### src/rtl/hazard_detection_unit_pkg.sv
// Shared types and helpers for the decode-side hazard detection unit.
// Defines the shadow-slot bundle, the x0 constant and the rs match test.
package hazard_detection_unit_pkg;

  typedef struct packed {
    logic       valid;
    logic [4:0] rd;
    logic       wr_en;
    logic       is_load;
  } hz_slot_t;

  localparam logic [4:0] REG_ZERO = 5'd0;

  // True when an in-flight slot produces the register ID wants to read.
  function automatic logic slot_match(
    input hz_slot_t   slot,
    input logic [4:0] rs,
    input logic       used
  );
    return slot.valid && slot.wr_en &&
           (slot.rd != REG_ZERO) &&
           (slot.rd == rs) && used;
  endfunction

endpackage

### src/rtl/hz_sat_counter.sv
// Saturating event counter: counts up on inc, sticks at all-ones.
// Ports: clk, rst (async active-high), inc, cnt[W-1:0].
module hz_sat_counter #(
  parameter int W = 32
) (
  input  logic         clk,
  input  logic         rst,
  input  logic         inc,
  output logic [W-1:0] cnt
);

  localparam logic [W-1:0] ONE = {{(W-1){1'b0}}, 1'b1};

  always_ff @(posedge clk or posedge rst) begin
    if (rst) begin
      cnt <= '0;
    end else if (inc && (cnt != '1)) begin
      cnt <= cnt + ONE;
    end
  end

endmodule

### src/rtl/hazard_detection_unit.sv
// Decode-side hazard unit: stalls on uncovered RAW hazards, flushes on redirect.
// Ports: clk_i/rst_i, ID operand info, ex_redirect_i; stall/flush controls, counters.
module hazard_detection_unit
  import hazard_detection_unit_pkg::*;
#(
  parameter bit FWD_EN    = 1'b1,
  parameter bit RF_BYPASS = 1'b1,
  parameter int CNT_W     = 32
) (
  input  logic             clk_i,
  input  logic             rst_i,
  input  logic             id_valid_i,
  input  logic [4:0]       id_rs1_addr_i,
  input  logic [4:0]       id_rs2_addr_i,
  input  logic             id_rs1_used_i,
  input  logic             id_rs2_used_i,
  input  logic [4:0]       id_rd_addr_i,
  input  logic             id_rd_wr_en_i,
  input  logic             id_is_load_i,
  input  logic             ex_redirect_i,
  output logic             pc_stall_o,
  output logic             if_id_stall_o,
  output logic             if_id_flush_o,
  output logic             id_ex_flush_o,
  output logic [CNT_W-1:0] stall_cnt_o,
  output logic [CNT_W-1:0] flush_cnt_o
);

  hz_slot_t ex_q;
  hz_slot_t mem_q;
  hz_slot_t wb_q;
  hz_slot_t ex_d;

  logic ex_hit;
  logic mem_hit;
  logic wb_hit;
  logic stall;
  logic redirect;
  logic stall_only;

  always_comb begin
    ex_hit  = slot_match(ex_q, id_rs1_addr_i, id_rs1_used_i) ||
              slot_match(ex_q, id_rs2_addr_i, id_rs2_used_i);
    mem_hit = slot_match(mem_q, id_rs1_addr_i, id_rs1_used_i) ||
              slot_match(mem_q, id_rs2_addr_i, id_rs2_used_i);
    wb_hit  = slot_match(wb_q, id_rs1_addr_i, id_rs1_used_i) ||
              slot_match(wb_q, id_rs2_addr_i, id_rs2_used_i);
    stall   = 1'b0;
    if (FWD_EN) begin
      // Only a load in EX is too late for the forwarding network.
      stall = id_valid_i && ex_q.is_load && ex_hit;
    end else begin
      stall = id_valid_i &&
              (ex_hit || mem_hit || (!RF_BYPASS && wb_hit));
    end
  end

  assign redirect   = ex_redirect_i;
  assign stall_only = stall && !redirect;

  assign pc_stall_o    = stall_only;
  assign if_id_stall_o = stall_only;
  assign if_id_flush_o = redirect;
  assign id_ex_flush_o = redirect || stall;

  always_comb begin
    ex_d = '0;
    if (id_valid_i && !stall && !redirect) begin
      ex_d.valid   = 1'b1;
      ex_d.rd      = id_rd_addr_i;
      ex_d.wr_en   = id_rd_wr_en_i;
      ex_d.is_load = id_is_load_i;
    end
  end

  always_ff @(posedge clk_i or posedge rst_i) begin
    if (rst_i) begin
      ex_q  <= '0;
      mem_q <= '0;
      wb_q  <= '0;
    end else begin
      ex_q  <= ex_d;
      mem_q <= ex_q;
      wb_q  <= mem_q;
    end
  end

  hz_sat_counter #(.W(CNT_W)) u_stall_cnt (
    .clk (clk_i),
    .rst (rst_i),
    .inc (stall_only),
    .cnt (stall_cnt_o)
  );

  hz_sat_counter #(.W(CNT_W)) u_flush_cnt (
    .clk (clk_i),
    .rst (rst_i),
    .inc (redirect),
    .cnt (flush_cnt_o)
  );

endmodule
### config.mk
export PLATFORM = ihp-sg13g2
export DESIGN_NAME = hazard_detection_unit
export DESIGN_NICKNAME = d
export VERILOG_FILES = /design/src/rtl/hazard_detection_unit_pkg.sv /design/src/rtl/hz_sat_counter.sv /design/src/rtl/hazard_detection_unit.sv
export SDC_FILE = /design/constraint.sdc
export NUM_CORES = 1
export LEC_CHECK = 0
export ABC_CLOCK_PERIOD_IN_PS = 6000
export BUFFER_PORTS_ARGS = -buffer_cell sg13g2_buf_4
export CORE_MARGIN = 25
export CORE_UTILIZATION = 55
export DETAILED_ROUTE_END_ITERATION = 8
export PLACE_DENSITY = 0.94
export SYNTH_ARGS = -nofsm -noshare
export SYNTH_HDL_FRONTEND = slang
export SYNTH_HIERARCHICAL = 1
export SYNTH_SLANG_ARGS = --single-unit
### constraint.sdc
create_clock -name clk_i -period 6 [get_ports clk_i]
set_input_delay 1.8 -clock clk_i [delete_from_list [all_inputs] [get_ports clk_i]]
set_output_delay 1.8 -clock clk_i [all_outputs]
set_load 0.05 [all_outputs]
### ihp-sg13g2_excerpts/config.mk
# Some lines of ihp-sg13g2/config.mk
# The design's config.mk overrides what is set with ?=.
export DONT_USE_CELLS += \
sg13g2_lgcp_1 \
sg13g2_sighold \
sg13g2_slgcp_1 \
sg13g2_dfrbp_2
export IO_PLACER_V ?= Metal2
export IO_PLACER_H ?= Metal3
export MIN_ROUTING_LAYER    ?= Metal2
export MAX_ROUTING_LAYER    ?= Metal5
### ihp-sg13g2_excerpts/tech.lef
# Some lines of ihp-sg13g2/lef/sg13g2_tech.lef
LAYER Metal2
  TYPE ROUTING ;
  DIRECTION VERTICAL ;
  PITCH 0.48 ;
  WIDTH 0.20 ;
END Metal2
LAYER Metal3
  TYPE ROUTING ;
  DIRECTION HORIZONTAL ;
  PITCH 0.42 ;
  WIDTH 0.20 ;
END Metal3
LAYER Metal4
  TYPE ROUTING ;
  DIRECTION VERTICAL ;
  PITCH 0.48 ;
  WIDTH 0.20 ;
END Metal4
LAYER Metal5
  TYPE ROUTING ;
  DIRECTION HORIZONTAL ;
  PITCH 0.42 ;
  WIDTH 0.20 ;
END Metal5
# Some lines of ihp-sg13g2/lef/sg13g2_stdcell.lef
SITE CoreSite
  CLASS CORE ;
  SIZE 0.48 BY 3.78 ;
END CoreSite
### ihp-sg13g2_excerpts/setRC.tcl
# Some lines of ihp-sg13g2/setRC.tcl
# kohm/um and pF/um, for estimates until the routed wires are extracted.
set_layer_rc -layer Metal2 -resistance 2.53519E-03 -capacitance 1.69121E-04
set_layer_rc -layer Metal3 -resistance 1.54329E-03 -capacitance 1.82832E-04
set_layer_rc -layer Metal4 -resistance 6.31424E-04 -capacitance 1.66454E-04
set_layer_rc -layer Metal5 -resistance 6.84051E-04 -capacitance 8.57431E-05
set_wire_rc -signal -resistance 2.07259E-03 -capacitance 1.73072E-04
set_wire_rc -clock -resistance 2.48603E-03 -capacitance 1.44812E-04
### ihp-sg13g2_excerpts/cells.lib
/* Excerpt of the cell library that the flow read, with its values unchanged. It holds, for a
   selection of cell families, the type with the most instances after synthesis of the first run. It
   also covers part of the worst setup path after synthesis of the first run. Some of that path's
   arcs have their delay table, in full. Of an arc's conditions, only those that set its delay on
   the path are kept. The other tables are samples, cut to their first index points. Everything else
   is left out. */
/* ihp-sg13g2/lib/sg13g2_stdcell_typ_1p20V_25C.lib */
library (sg13g2_stdcell_typ_1p20V_25C) {
  delay_model : table_lookup;
  capacitive_load_unit (1,pf);
  leakage_power_unit : "1pW";
  time_unit : "1ns";
  voltage_unit : "1V";
  nom_temperature : 25;
  nom_voltage : 1.2;
  operating_conditions (sg13g2_stdcell_typ_1p20V_25C) {
    process : 1;
    temperature : 25;
    voltage : 1.2;
  }
  lu_table_template (TIMING_DELAY_7x7ds1) {
    variable_1 : input_net_transition;
    variable_2 : total_output_net_capacitance;
  }
  power_lut_template (passive_POWER_7x1ds1) {
    variable_1 : input_transition_time;
  }
  cell (sg13g2_dfrbpq_1) {
    area : 48.9888;
    cell_leakage_power : 510.516;
    pin (Q) {
      direction : "output";
      function : "IQ";
    }
    pin (CLK) {
      direction : "input";
      capacitance : 0.00276968;
      internal_power () {
        rise_power (passive_POWER_7x1ds1) {
          index_1 ("0.0186, 0.0966, 0.174");
          values ( \
            "0.0110468, 0.0106605, 0.0106869" \
          );
        }
      }
    }
    pin (D) {
      direction : "input";
      capacitance : 0.00141962;
    }
    pin (RESET_B) {
      direction : "input";
      capacitance : 0.00508666;
    }
    ff (IQ,IQN) {
      clear : "RESET_B'";
      clocked_on : "CLK";
      next_state : "D";
    }
  }
  cell (sg13g2_nor2_1) {
    area : 7.2576;
    cell_leakage_power : 82.9235;
    pin (Y) {
      direction : "output";
      function : "!(A+B)";
      timing () {
        related_pin : "B";
        timing_sense : negative_unate;
        timing_type : combinational;
        cell_rise (TIMING_DELAY_7x7ds1) {
          index_1 ("0.0186, 0.0966, 0.174, 0.3294, 0.6408, 1.263, 2.5074");
          index_2 ("0.001, 0.0234, 0.039, 0.0648, 0.108, 0.18, 0.3");
          values ( \
            "0.0354437, 0.167884, 0.257977, 0.406183, 0.654438, 1.06774, 1.75696", \
            "0.0583183, 0.203188, 0.293381, 0.442158, 0.690831, 1.10461, 1.79402", \
            "0.0706742, 0.236449, 0.327929, 0.476635, 0.725244, 1.14, 1.82824", \
            "0.0875366, 0.294866, 0.395804, 0.54924, 0.798443, 1.21217, 1.90141", \
            "0.110238, 0.382659, 0.507416, 0.682432, 0.944948, 1.36212, 2.05097", \
            "0.139966, 0.503209, 0.664244, 0.885028, 1.19355, 1.64636, 2.34522", \
            "0.178398, 0.659607, 0.878351, 1.16965, 1.5666, 2.11326, 2.89652" \
          );
        }
      }
    }
    pin (A) {
      direction : "input";
      capacitance : 0.00304068;
    }
    pin (B) {
      direction : "input";
      capacitance : 0.00291906;
    }
  }
  cell (sg13g2_xor2_1) {
    area : 14.5152;
    cell_leakage_power : 184.817;
    pin (X) {
      direction : "output";
      function : "(A^B)";
      timing () {
        related_pin : "B";
        timing_sense : positive_unate;
        timing_type : combinational;
        when : "!A";
        cell_fall (TIMING_DELAY_7x7ds1) {
          index_1 ("0.0186, 0.0966, 0.174, 0.3294, 0.6408, 1.263, 2.5074");
          index_2 ("0.001, 0.0234, 0.039, 0.0648, 0.108, 0.18, 0.3");
          values ( \
            "0.0809645, 0.141876, 0.177067, 0.234528, 0.330408, 0.490294, 0.756544", \
            "0.112178, 0.174534, 0.210026, 0.267472, 0.363279, 0.522967, 0.78912", \
            "0.133433, 0.197358, 0.233275, 0.290774, 0.386687, 0.546587, 0.812502", \
            "0.163567, 0.230612, 0.266597, 0.324382, 0.420676, 0.5805, 0.846538", \
            "0.203263, 0.277128, 0.313833, 0.37142, 0.467291, 0.6271, 0.893498", \
            "0.253888, 0.337879, 0.376417, 0.43392, 0.530161, 0.689753, 0.955462", \
            "0.313236, 0.417072, 0.460775, 0.52154, 0.618794, 0.779204, 1.04564" \
          );
        }
      }
    }
    pin (A) {
      direction : "input";
      capacitance : 0.00574527;
    }
    pin (B) {
      direction : "input";
      capacitance : 0.00513561;
    }
  }
}
; ---- Use of the excerpt's cells after synthesis of the first run
[synth_cells_by_type]
columns = cell_type, count, total_area_um2
row1 = dfrbpq_1, 72, 3527.2
row2 = nor2_1, 34, 246.8
row3 = xor2_1, 32, 464.5
row4 = types not in the excerpt (25), 231, 2251.6
row5 = total, 369, 6490.1

; ---- Worst setup path after synthesis of the first run, arc by arc
; OpenSTA, ideal clock, no wires.
[synth_launch]
kind = input to output
port_arrival_ns = 1.8000
[synth_path_arcs]
columns = cell_type, arc, edges, input_transition_ns, fanout, load_pF, cell_delay_ns, t_out_ns
row1 = xor2_1, B -> X, fall -> fall, 0.0000, 1, 0.0058, 0.0866, 1.8866
row2 = nor4_2, A -> Y, fall -> rise, 0.0588, 1, 0.0031, 0.1368, 2.0234
row3 = a22oi_1, A1 -> Y, rise -> fall, 0.0918, 2, 0.0054, 0.0947, 2.1181
row4 = or2_2, B -> X, fall -> fall, 0.0686, 2, 0.0058, 0.1444, 2.2625
row5 = nor2_1, B -> Y, fall -> rise, 0.0377, 9, 0.0734, 0.4644, 2.7269
row6 = buf_1, A -> X, rise -> rise, 0.6087, 1, 0.0500, 0.3179, 3.0448
[synth_path_end]
arrival_time_ns = 3.0448
required_time_ns = 4.2000
slack_ns = 1.1552

==> results.sh, run 1 <==
export IMPL_cp_top_family="buffers and inverters"
export IMPL_gp_congestion=0.534
export IMPL_critPathKind="primary input to primary output"
export IMPL_drtIter0Drc=312
export IMPL_ir_worst_vdd_v=0.00160
export IMPL_synth_ff_type="dfrbpq_1"
export IMPL_wl_per_cell_um=28.1
export IMPL_crit_top_cell="buf_4"
export IMPL_post_route_drc_count=0
export IMPL_nFillCells=515
export IMPL_critPathMaxFanout=8
export IMPL_floorplan_die_area_sq_um=25200
export IMPL_taps=0
export IMPL_area_growth_pct=27.5
export IMPL_die_y_um=159
export IMPL_cap_violations=0
export IMPL_postCtsSetupBuffers=0
export IMPL_rows=28
export IMPL_relSlewSlack=0.864
export IMPL_p_sw_frac=0.191
export IMPL_leakage_nw=255
export IMPL_synth_top_cells_by_count="72 x dfrbpq_1, 34 x nor2_1, 32 x xor2_1"
export IMPL_num_io_pins=91
export IMPL_synthCells=369
export IMPL_seqCellArea_sq_um=3530
export IMPL_synth_most_common_cell="dfrbpq_1"
export IMPL_grt_pass1_wl_um=21200
export IMPL_pwr_share_clk=0.297
export IMPL_switching_power_mw=0.214
export IMPL_finalWirelength_um=13700
export IMPL_fmax_mhz=214
export IMPL_initial_core_util=0.568
export IMPL_synth_fp_nets=392
export IMPL_antenna_cells=0
export IMPL_synth_top_area_frac=0.543
export IMPL_intPower_mw=0.909
export IMPL_numCtsBuffers=17
export IMPL_syn_avg_cell_area_sq_um=17.6
export IMPL_clock_sinks=72
export IMPL_hold_start="u_stall_cnt/cnt[16]"
export IMPL_placedCellCount=465
export IMPL_core_sq_um=11400
export IMPL_cpPeakStageDelay_ps=200
export IMPL_drtPass1Iterations=5
export IMPL_vias=3163
export IMPL_powerDensity_nw_per_um2=136
export IMPL_rsz0062_at_grt="false"
export IMPL_synthDistinctLibCells=28
export IMPL_hold_path_class="flip-flop to flip-flop"
export IMPL_fin_tns_setup_ps=0
export IMPL_maxSlewViolCount=0
export IMPL_power_mw=1.12
export IMPL_synth_largest_area_cell="dfrbpq_1"
export IMPL_final_nets=507
export IMPL_setup_viol=0
export IMPL_grt_overflow_total=0
export IMPL_p_seq_frac=0.610
export IMPL_synth_area_sq_um=6490
export IMPL_dpl_hpwl_um=11000
export IMPL_clk_pin_slew_worst_paths_ps=30
export IMPL_multi_input_area_sq_um=2740
export IMPL_crit_start="id_rs1_addr_i[0]"
export IMPL_cts_tree="built"
export IMPL_cp_required_ps=4200
export IMPL_cp_cell_sequence="buf_4 > xor2_1 > nor4_2 > a22oi_1 > or2_2 > nor2_1 > buf_1 > buf_4"
export IMPL_clockBufferDepth=2
export IMPL_period_share=0.778
export IMPL_antenna_left=0
export IMPL_finalHoldWorstSlack_ps=294
export IMPL_path_buf_inv=3
export IMPL_cts_hold_buf=0
export IMPL_cp_arrival_ps=2870
export IMPL_ys_ff_latch=72
export IMPL_insertion_delay_ps=330
export IMPL_finalHoldViolCount=0
export IMPL_fin_crit_ps=4670
export IMPL_die_w_um=159
export IMPL_vias_per_cell=6.46
export IMPL_cp_start_kind="primary input"
export IMPL_combPwrFrac=0.093
export IMPL_violations="max-fanout violations"
export IMPL_yosys_warnings=5
export IMPL_layout_drive_gt1_share=0.245
export IMPL_ys_top_cells_by_area="dfrbpq_1 54%, xor2_1 7.2%, xnor2_1 4.5%, nor2_1 3.8%, nand3_1 3.6%"
export IMPL_instances_no_fill=490
export IMPL_grtUsageTotal=0.0741
export IMPL_ctsResizeCount=0
export IMPL_portBuffers=90
export IMPL_drv_fanout=1
export IMPL_h_tree_depth=4
export IMPL_reg2reg_from="ex_q[5]"
export IMPL_skew_ps=3.66
export IMPL_synth_seq_area_share=0.543
export IMPL_crit_slowest_cell="buf_1"
export IMPL_grt_pass1_vias=3051
export IMPL_outcome="finished with violations"
export IMPL_cts_root_buffer="buf_4"
export IMPL_antenna_found_initial=0
export IMPL_end_kind="primary output"
export IMPL_tightest_slew_ps=342
export IMPL_grt_max_degree=17
==> power groups by stage <==
stage / combinational [mW] / sequential [mW] / clock [mW]
after floorplan: 0.0265 / 0.718 / 0
after global placement: 0.103 / 0.688 / 0
after detailed placement: 0.106 / 0.690 / 0
after CTS: 0.107 / 0.684 / 0.340
after global routing: 0.112 / 0.687 / 0.360
final: 0.105 / 0.685 / 0.334
==> state kept, by name, summed over array words and instances, names as in the netlist <==
signal / flops
u_stall_cnt/cnt: 32
ex_q: 8
u_flush_cnt/cnt: 32
==> layout by cell type, fill, tap and decap left out, types with 4 or more instances in the layout <==
cell	n
nand2_1	30
buf_1	14
inv_1	37
nor4_1	18
nor3_1	22
nand2b_1	5
nor2_1	34
nand4_1	14
and2_1	10
a21oi_1	18
or2_1	4
buf_8	16
nand3_1	26
nor4_2	6
buf_4	91
dfrbpq_1	72
xor2_1	32
xnor2_1	20
==> worst register-to-register path: cells and delay by family, from the launching register on <==
kind | cells | stage delay (ps)
xor gates and xnor gates | 2 | 290
AOI/OAI and AO/OA | 1 | 110
DFF | 1 | 200
and+or+nand+nor | 7 | 1160
buffers and inverters | 2 | 380
==> cell families (layout without fill, tap and decap cells) <==
logic type	Yosys count	after routing	synth area share
buffers and inverters	37	158	0.0338
AND/OR/NAND/NOR	183	183	0.267
multiplexers	2	2	0.00559
XOR/XNOR	52	52	0.116
AO/OA/AOI/OAI	23	23	0.0335
flip-flops	72	72	0.543
==> metrics by stage <==
stage | setup WS (ps) | cell area, sq um | util
floorplan | 1160 | 6490 | -
global placement | 1400 | 7840 | 0.686
detailed placement | 1350 | 7840 | 0.686
CTS | 1330 | 8270 | 0.724
global route | 1260 | 8270 | 0.724
finish | 1330 | 8270 | 0.724
==> layer usage <==
layer   track usage  wire length [um]
Metal3        0.105              5570
Metal5            0                27
Metal2        0.200              7380
Metal4      0.00193               762
==> path summary, 6_finish.rpt <==
check | end | slack (ps) | cells after the start
max | if_id_stall_o | 1330 | 8
min | u_stall_cnt/cnt[16] | 290 | 1
max reg2reg | u_stall_cnt/cnt[18] | 3740 | 12
min reg2reg | u_stall_cnt/cnt[16] | 290 | 1
max in group asynchronous | u_stall_cnt/cnt[10] | 3670 | 4
min in group asynchronous | u_stall_cnt/cnt[16] | 1780 | 2
==> area by class of cell <==
cell class,count,area share
Multi-Input combinational cell,260,0.332
Sequential cell,72,0.426
Clock inverter,8,0.00526
Inverter,29,0.0191
Clock buffer,17,0.0474
Timing Repair Buffer,104,0.170
(Power assumes the default switching activity.)
==> run 2, diff against run 1 <==
ABC_CLOCK_PERIOD_IN_PS = 4110   (was 6000)
CORE_UTILIZATION = 49   (was 55)
PLACE_DENSITY = 0.89   (was 0.94)
clock period = 4.11 ns   (was 6 ns; I/O delays follow)
==> results.sh, run 2 (synthesized netlist as in run 1, its figures left out) <==
export IMPL_rsz0062_at_grt="false"
export IMPL_grt_max_degree=17
export IMPL_leakage_nw=350
export IMPL_top_regs="u_flush_cnt/cnt (32), u_stall_cnt/cnt (32), ex_q (8)"
export IMPL_nFillCells=643
export IMPL_setup_ws_ps=586
export IMPL_portBuffers=90
export IMPL_antenna_left=0
export IMPL_insertion_delay_ps=330
export IMPL_instances_no_fill=490
export IMPL_relSlewSlack=0.859
export IMPL_drtPass1Iterations=5
export IMPL_power_mw=1.64
export IMPL_finalWirelength_um=13300
export IMPL_layout_drive_gt1_share=0.245
export IMPL_period_share=0.857
export IMPL_rows=30
export IMPL_numCtsBuffers=17
export IMPL_critPathKind="primary input to primary output"
export IMPL_critPathMaxFanout=4
export IMPL_holdPathEnd="u_flush_cnt/cnt[29]"
export IMPL_placedCellCount=465
export IMPL_place_ws_ps=600
export IMPL_clk_pin_slew_worst_paths_ps=30
export IMPL_dpl_hpwl_um=10700
export IMPL_cts_hold_buf=0
export IMPL_maxSlewViolCount=0
export IMPL_final_nets=507
export IMPL_wl_metal3_um=5680
export IMPL_wl_per_cell_um=27.2
export IMPL_powerDensity_nw_per_um2=198
export IMPL_floorplan_die_area_sq_um=27300
export IMPL_gp_congestion=0.549
export IMPL_vias_per_cell=6.17
export IMPL_core_sq_um=13000
export IMPL_hold_start="u_flush_cnt/cnt[29]"
export IMPL_die_w_um=165
export IMPL_grt_overflow_total=0
export IMPL_h_tree_depth=4
export IMPL_fin_tns_setup_ps=0
export IMPL_setup_viol=0
export IMPL_final_util=0.639
export IMPL_cts_root_buffer="buf_4"
export IMPL_ff2ff_path_depth=12
export IMPL_skew_ps=5.67
export IMPL_outcome="finished with violations"
export IMPL_reg2reg_from="ex_q[2]"
export IMPL_violations="max-fanout violations"
export IMPL_initial_core_util=0.501
export IMPL_cts_tree="built"
export IMPL_crit_top_cell="buf_4"
export IMPL_postCtsSetupBuffers=0
export IMPL_path_buf_inv=2
export IMPL_clock_sinks=72
export IMPL_ff2ff_setup_slack_ps=1720
export IMPL_antenna_found_initial=0
export IMPL_num_io_pins=91
export IMPL_cpPeakStageDelay_ps=210
export IMPL_taps=0
export IMPL_cp_required_ps=2880
export IMPL_crit_slowest_cell="buf_4"
export IMPL_r2r_end="u_stall_cnt/cnt[20]"
export IMPL_ctsResizeCount=0
export IMPL_grtUsageTotal=0.0681
export IMPL_drv_fanout=1
export IMPL_grt_pass1_wl_um=20600
export IMPL_vias=3022
export IMPL_finalHoldViolCount=0
export IMPL_final_common_cell="buf_4"
export IMPL_holdPathStages=1
export IMPL_finalHoldWorstSlack_ps=294
export IMPL_ir_worst_vdd_v=0.00963
export IMPL_post_route_drc_count=0
export IMPL_placement_cell_area_sq_um=7840
export IMPL_drtIter0Drc=157
export IMPL_end_kind="primary output"
export IMPL_fin_crit_ps=3520
export IMPL_tightest_slew_ps=353
export IMPL_most_common_layout_cells="91 x buf_4, 72 x dfrbpq_1, 37 x inv_1"
export IMPL_fin_area_sq_um=8270
export IMPL_antenna_cells=0
export IMPL_fmax_mhz=284
export IMPL_cp_start_kind="primary input"
export IMPL_metal4_length_um=428
export IMPL_cp_arrival_ps=2290
export IMPL_cp_top_family="simple AND/OR/NAND/NOR gates"
export IMPL_cap_violations=0
export IMPL_cp_cell_sequence="buf_4 > xor2_1 > nor4_2 > a22oi_1 > or2_2 > nor2_1 > buf_4"
export IMPL_grt_pass1_vias=3032
export IMPL_die_y_um=165
export IMPL_clockBufferDepth=2
export IMPL_wl_metal2_um=7200
export IMPL_area_growth_pct=27.5
export IMPL_hold_path_class="flip-flop to flip-flop"
[run 2: cell counts in the layout (fill, tap and decap cells not counted)]
Identical to the previous run, type by type.
[run 2: layout make-up]
cell class,instances,area (sq um),share of cell area
clock buffer,17,392,0.0474
clock inverter,8,43.5,0.00526
inverter,29,158,0.0191
multi-input combinational,260,2740,0.332
sequential,72,3530,0.426
timing repair buffer,104,1410,0.170
[run 2: how the worst max path moves through the flow]
stage                                start          to  slack [ps]  depth (start not counted)
after global placement    id_rs2_addr_i[0]  pc_stall_o         680                          7
after CTS                 id_rs2_addr_i[0]  pc_stall_o         600                          7
after detailed placement  id_rs2_addr_i[0]  pc_stall_o         600                          7
after global routing      id_rs2_addr_i[0]  pc_stall_o         540                          7
after floorplan           id_rs2_addr_i[0]  pc_stall_o         400                          6
final                     id_rs2_addr_i[0]  pc_stall_o         590                          7
[run 2: routing by layer]
metal   vias to the layer above  part of all wire  track usage
Metal1                     1548                 -            -
Metal2                     1381              0.54        0.178
Metal3                       93              0.43        0.103
Metal4                        0             0.032            0
Metal5                        -                 0            0
[run 2: power by group]
part / internal [mW] / switching, mW / total, mW
clock: 0.298 / 0.190 / 0.488
sequential: 0.969 / 0.0267 / 0.996
combinational: 0.0594 / 0.0932 / 0.153
==> run 3, diff against run 2 <==
ABC_CLOCK_PERIOD_IN_PS = 4600   (was 4110)
CORE_ASPECT_RATIO = 1.4   (was not set)
CORE_UTILIZATION = 55   (was 49)
PLACE_DENSITY = 0.94   (was 0.89)
clock period = 4.6 ns   (was 4.11 ns; I/O delays follow)
==> results.sh, run 3 (synthesized netlist as in run 1, its figures left out) <==
export IMPL_combPwrFrac=0.094
export IMPL_cap_violations=0
export IMPL_postCtsSetupBuffers=0
export IMPL_clk_pin_slew_worst_paths_ps=30
export IMPL_gp_congestion=0.536
export IMPL_relSlewSlack=0.860
export IMPL_die_w_um=142
export IMPL_cts_root_buffer="buf_4"
export IMPL_wl_per_cell_um=29.3
export IMPL_switching_power_mw=0.275
export IMPL_cp_arrival_ps=2420
export IMPL_rsz0062_at_grt="false"
export IMPL_cp_start_kind="primary input"
export IMPL_nFillCells=475
export IMPL_cpPeakStageDelay_ps=180
export IMPL_metal4_length_um=731
export IMPL_p_sw_frac=0.188
export IMPL_antenna_found_initial=0
export IMPL_insertion_delay_ps=330
export IMPL_end_kind="primary output"
export IMPL_initial_core_util=0.570
export IMPL_cts_tree="built"
export IMPL_cp_cell_sequence="buf_4 > xor2_1 > nor4_2 > a22oi_1 > or2_2 > nor2_1 > buf_1 > buf_4"
export IMPL_wl_metal2_um=8220
export IMPL_fin_tns_setup_ps=0
export IMPL_area_growth_pct=27.6
export IMPL_post_route_drc_count=0
export IMPL_cts_hold_buf=0
export IMPL_setup_viol=0
export IMPL_vias=3118
export IMPL_fmax_mhz=263
export IMPL_final_common_cell="buf_4"
export IMPL_powerDensity_nw_per_um2=176
export IMPL_intPower_mw=1.19
export IMPL_skew_ps=5.48
export IMPL_grt_pass1_vias=3106
export IMPL_finalWirelength_um=14400
export IMPL_grt_pass1_wl_um=22600
export IMPL_top_regs="u_flush_cnt/cnt (32), u_stall_cnt/cnt (32), ex_q (8)"
export IMPL_wl_metal3_um=5430
export IMPL_final_nets=508
export IMPL_antenna_left=0
export IMPL_hold_path_class="flip-flop to flip-flop"
export IMPL_holdPathStages=1
export IMPL_ff2ff_setup_slack_ps=2290
export IMPL_drtIter0Drc=228
export IMPL_layout_drive_gt1_share=0.244
export IMPL_fin_crit_ps=3800
export IMPL_final_util=0.728
export IMPL_critPathKind="primary input to primary output"
export IMPL_antenna_cells=0
export IMPL_taps=0
export IMPL_crit_slowest_cell="buf_1"
export IMPL_die_y_um=179
export IMPL_numCtsBuffers=17
export IMPL_h_tree_depth=4
export IMPL_crit_top_cell="buf_4"
export IMPL_outcome="finished with violations"
export IMPL_num_io_pins=91
export IMPL_most_common_layout_cells="91 x buf_4, 72 x dfrbpq_1, 37 x inv_1"
export IMPL_pwr_share_clk=0.297
export IMPL_dpl_hpwl_um=11200
export IMPL_drtPass1Iterations=4
export IMPL_leakage_nw=260
export IMPL_crit_start="id_rs2_addr_i[0]"
export IMPL_ff2ff_path_depth=12
export IMPL_crit_end="if_id_stall_o"
export IMPL_rows=33
export IMPL_clockBufferDepth=2
export IMPL_violations="max-fanout violations"
export IMPL_ir_worst_vdd_v=0.00413
export IMPL_grtUsageTotal=0.0818
export IMPL_reg2reg_from="ex_q[6]"
export IMPL_maxSlewViolCount=0
export IMPL_r2r_end="u_stall_cnt/cnt[20]"
export IMPL_p_seq_frac=0.610
export IMPL_period_share=0.827
export IMPL_drv_fanout=1
export IMPL_vias_per_cell=6.35
export IMPL_finalHoldViolCount=0
export IMPL_ctsResizeCount=0
export IMPL_clock_sinks=72
export IMPL_critPathMaxFanout=8
export IMPL_tightest_slew_ps=351
export IMPL_floorplan_die_area_sq_um=25300
export IMPL_grt_overflow_total=0
export IMPL_core_sq_um=11400
export IMPL_grt_max_degree=17
export IMPL_portBuffers=90
export IMPL_cp_required_ps=3220
==> run 3: worst max-delay path, delay by kind of cell <==
family | cells | cell delay, ps
compound gates | 1 | 120
xor+xnor | 1 | 100
buf+inv | 3 | 420
simple gates | 3 | 400
==> run 3: metrics by stage <==
step / power, mW / area [sq um] / setup WS, ps / hold WS, ps / std cells
global placement: 1.03 / 7840 / 817 / 279 / 466
finish: 1.46 / 8280 / 798 / 297 / 491
global route: 1.51 / 8280 / 692 / 319 / 491
detailed placement: 1.04 / 7840 / 790 / 291 / 466
floorplan: 0.971 / 6490 / 595 / 414 / 369
CTS: 1.47 / 8280 / 787 / 301 / 491
==> run 3: layer usage <==
layer	GRT usage	share of wire
Metal2	0.232	0.57
Metal5	0	0
Metal3	0.109	0.38
Metal4	0.00185	0.051
==> run 3: worst min-delay path by stage <==
stage                              from             endpoint  slack [ps]
detailed placement  u_flush_cnt/cnt[22]  u_flush_cnt/cnt[22]         290
global placement    u_stall_cnt/cnt[16]  u_stall_cnt/cnt[16]         280
global route        u_flush_cnt/cnt[29]  u_flush_cnt/cnt[29]         320
finish              u_flush_cnt/cnt[16]  u_flush_cnt/cnt[16]         300
floorplan           u_flush_cnt/cnt[16]  u_flush_cnt/cnt[16]         410
CTS                 u_flush_cnt/cnt[16]  u_flush_cnt/cnt[16]         300
==> run 3: layout make-up <==
| type | count | area [sq um] | area share |
|---|---|---|---|
| multi-input combinational | 260 | 2740 | 0.331 |
| clock buffer | 17 | 392 | 0.0473 |
| inverter | 29 | 158 | 0.0191 |
| clock inverter | 8 | 43.5 | 0.00526 |
| timing repair buffer | 105 | 1420 | 0.171 |
| sequential | 72 | 3530 | 0.426 |
==> run 3: power groups by stage <==
stage	Sequential [mW]	Clock [mW]	Combinational, mW
floorplan	0.937	0	0.0346
global placement	0.896	0	0.135
detailed placement	0.898	0	0.138
CTS	0.890	0.440	0.139
global route	0.893	0.469	0.146
finish	0.891	0.433	0.137
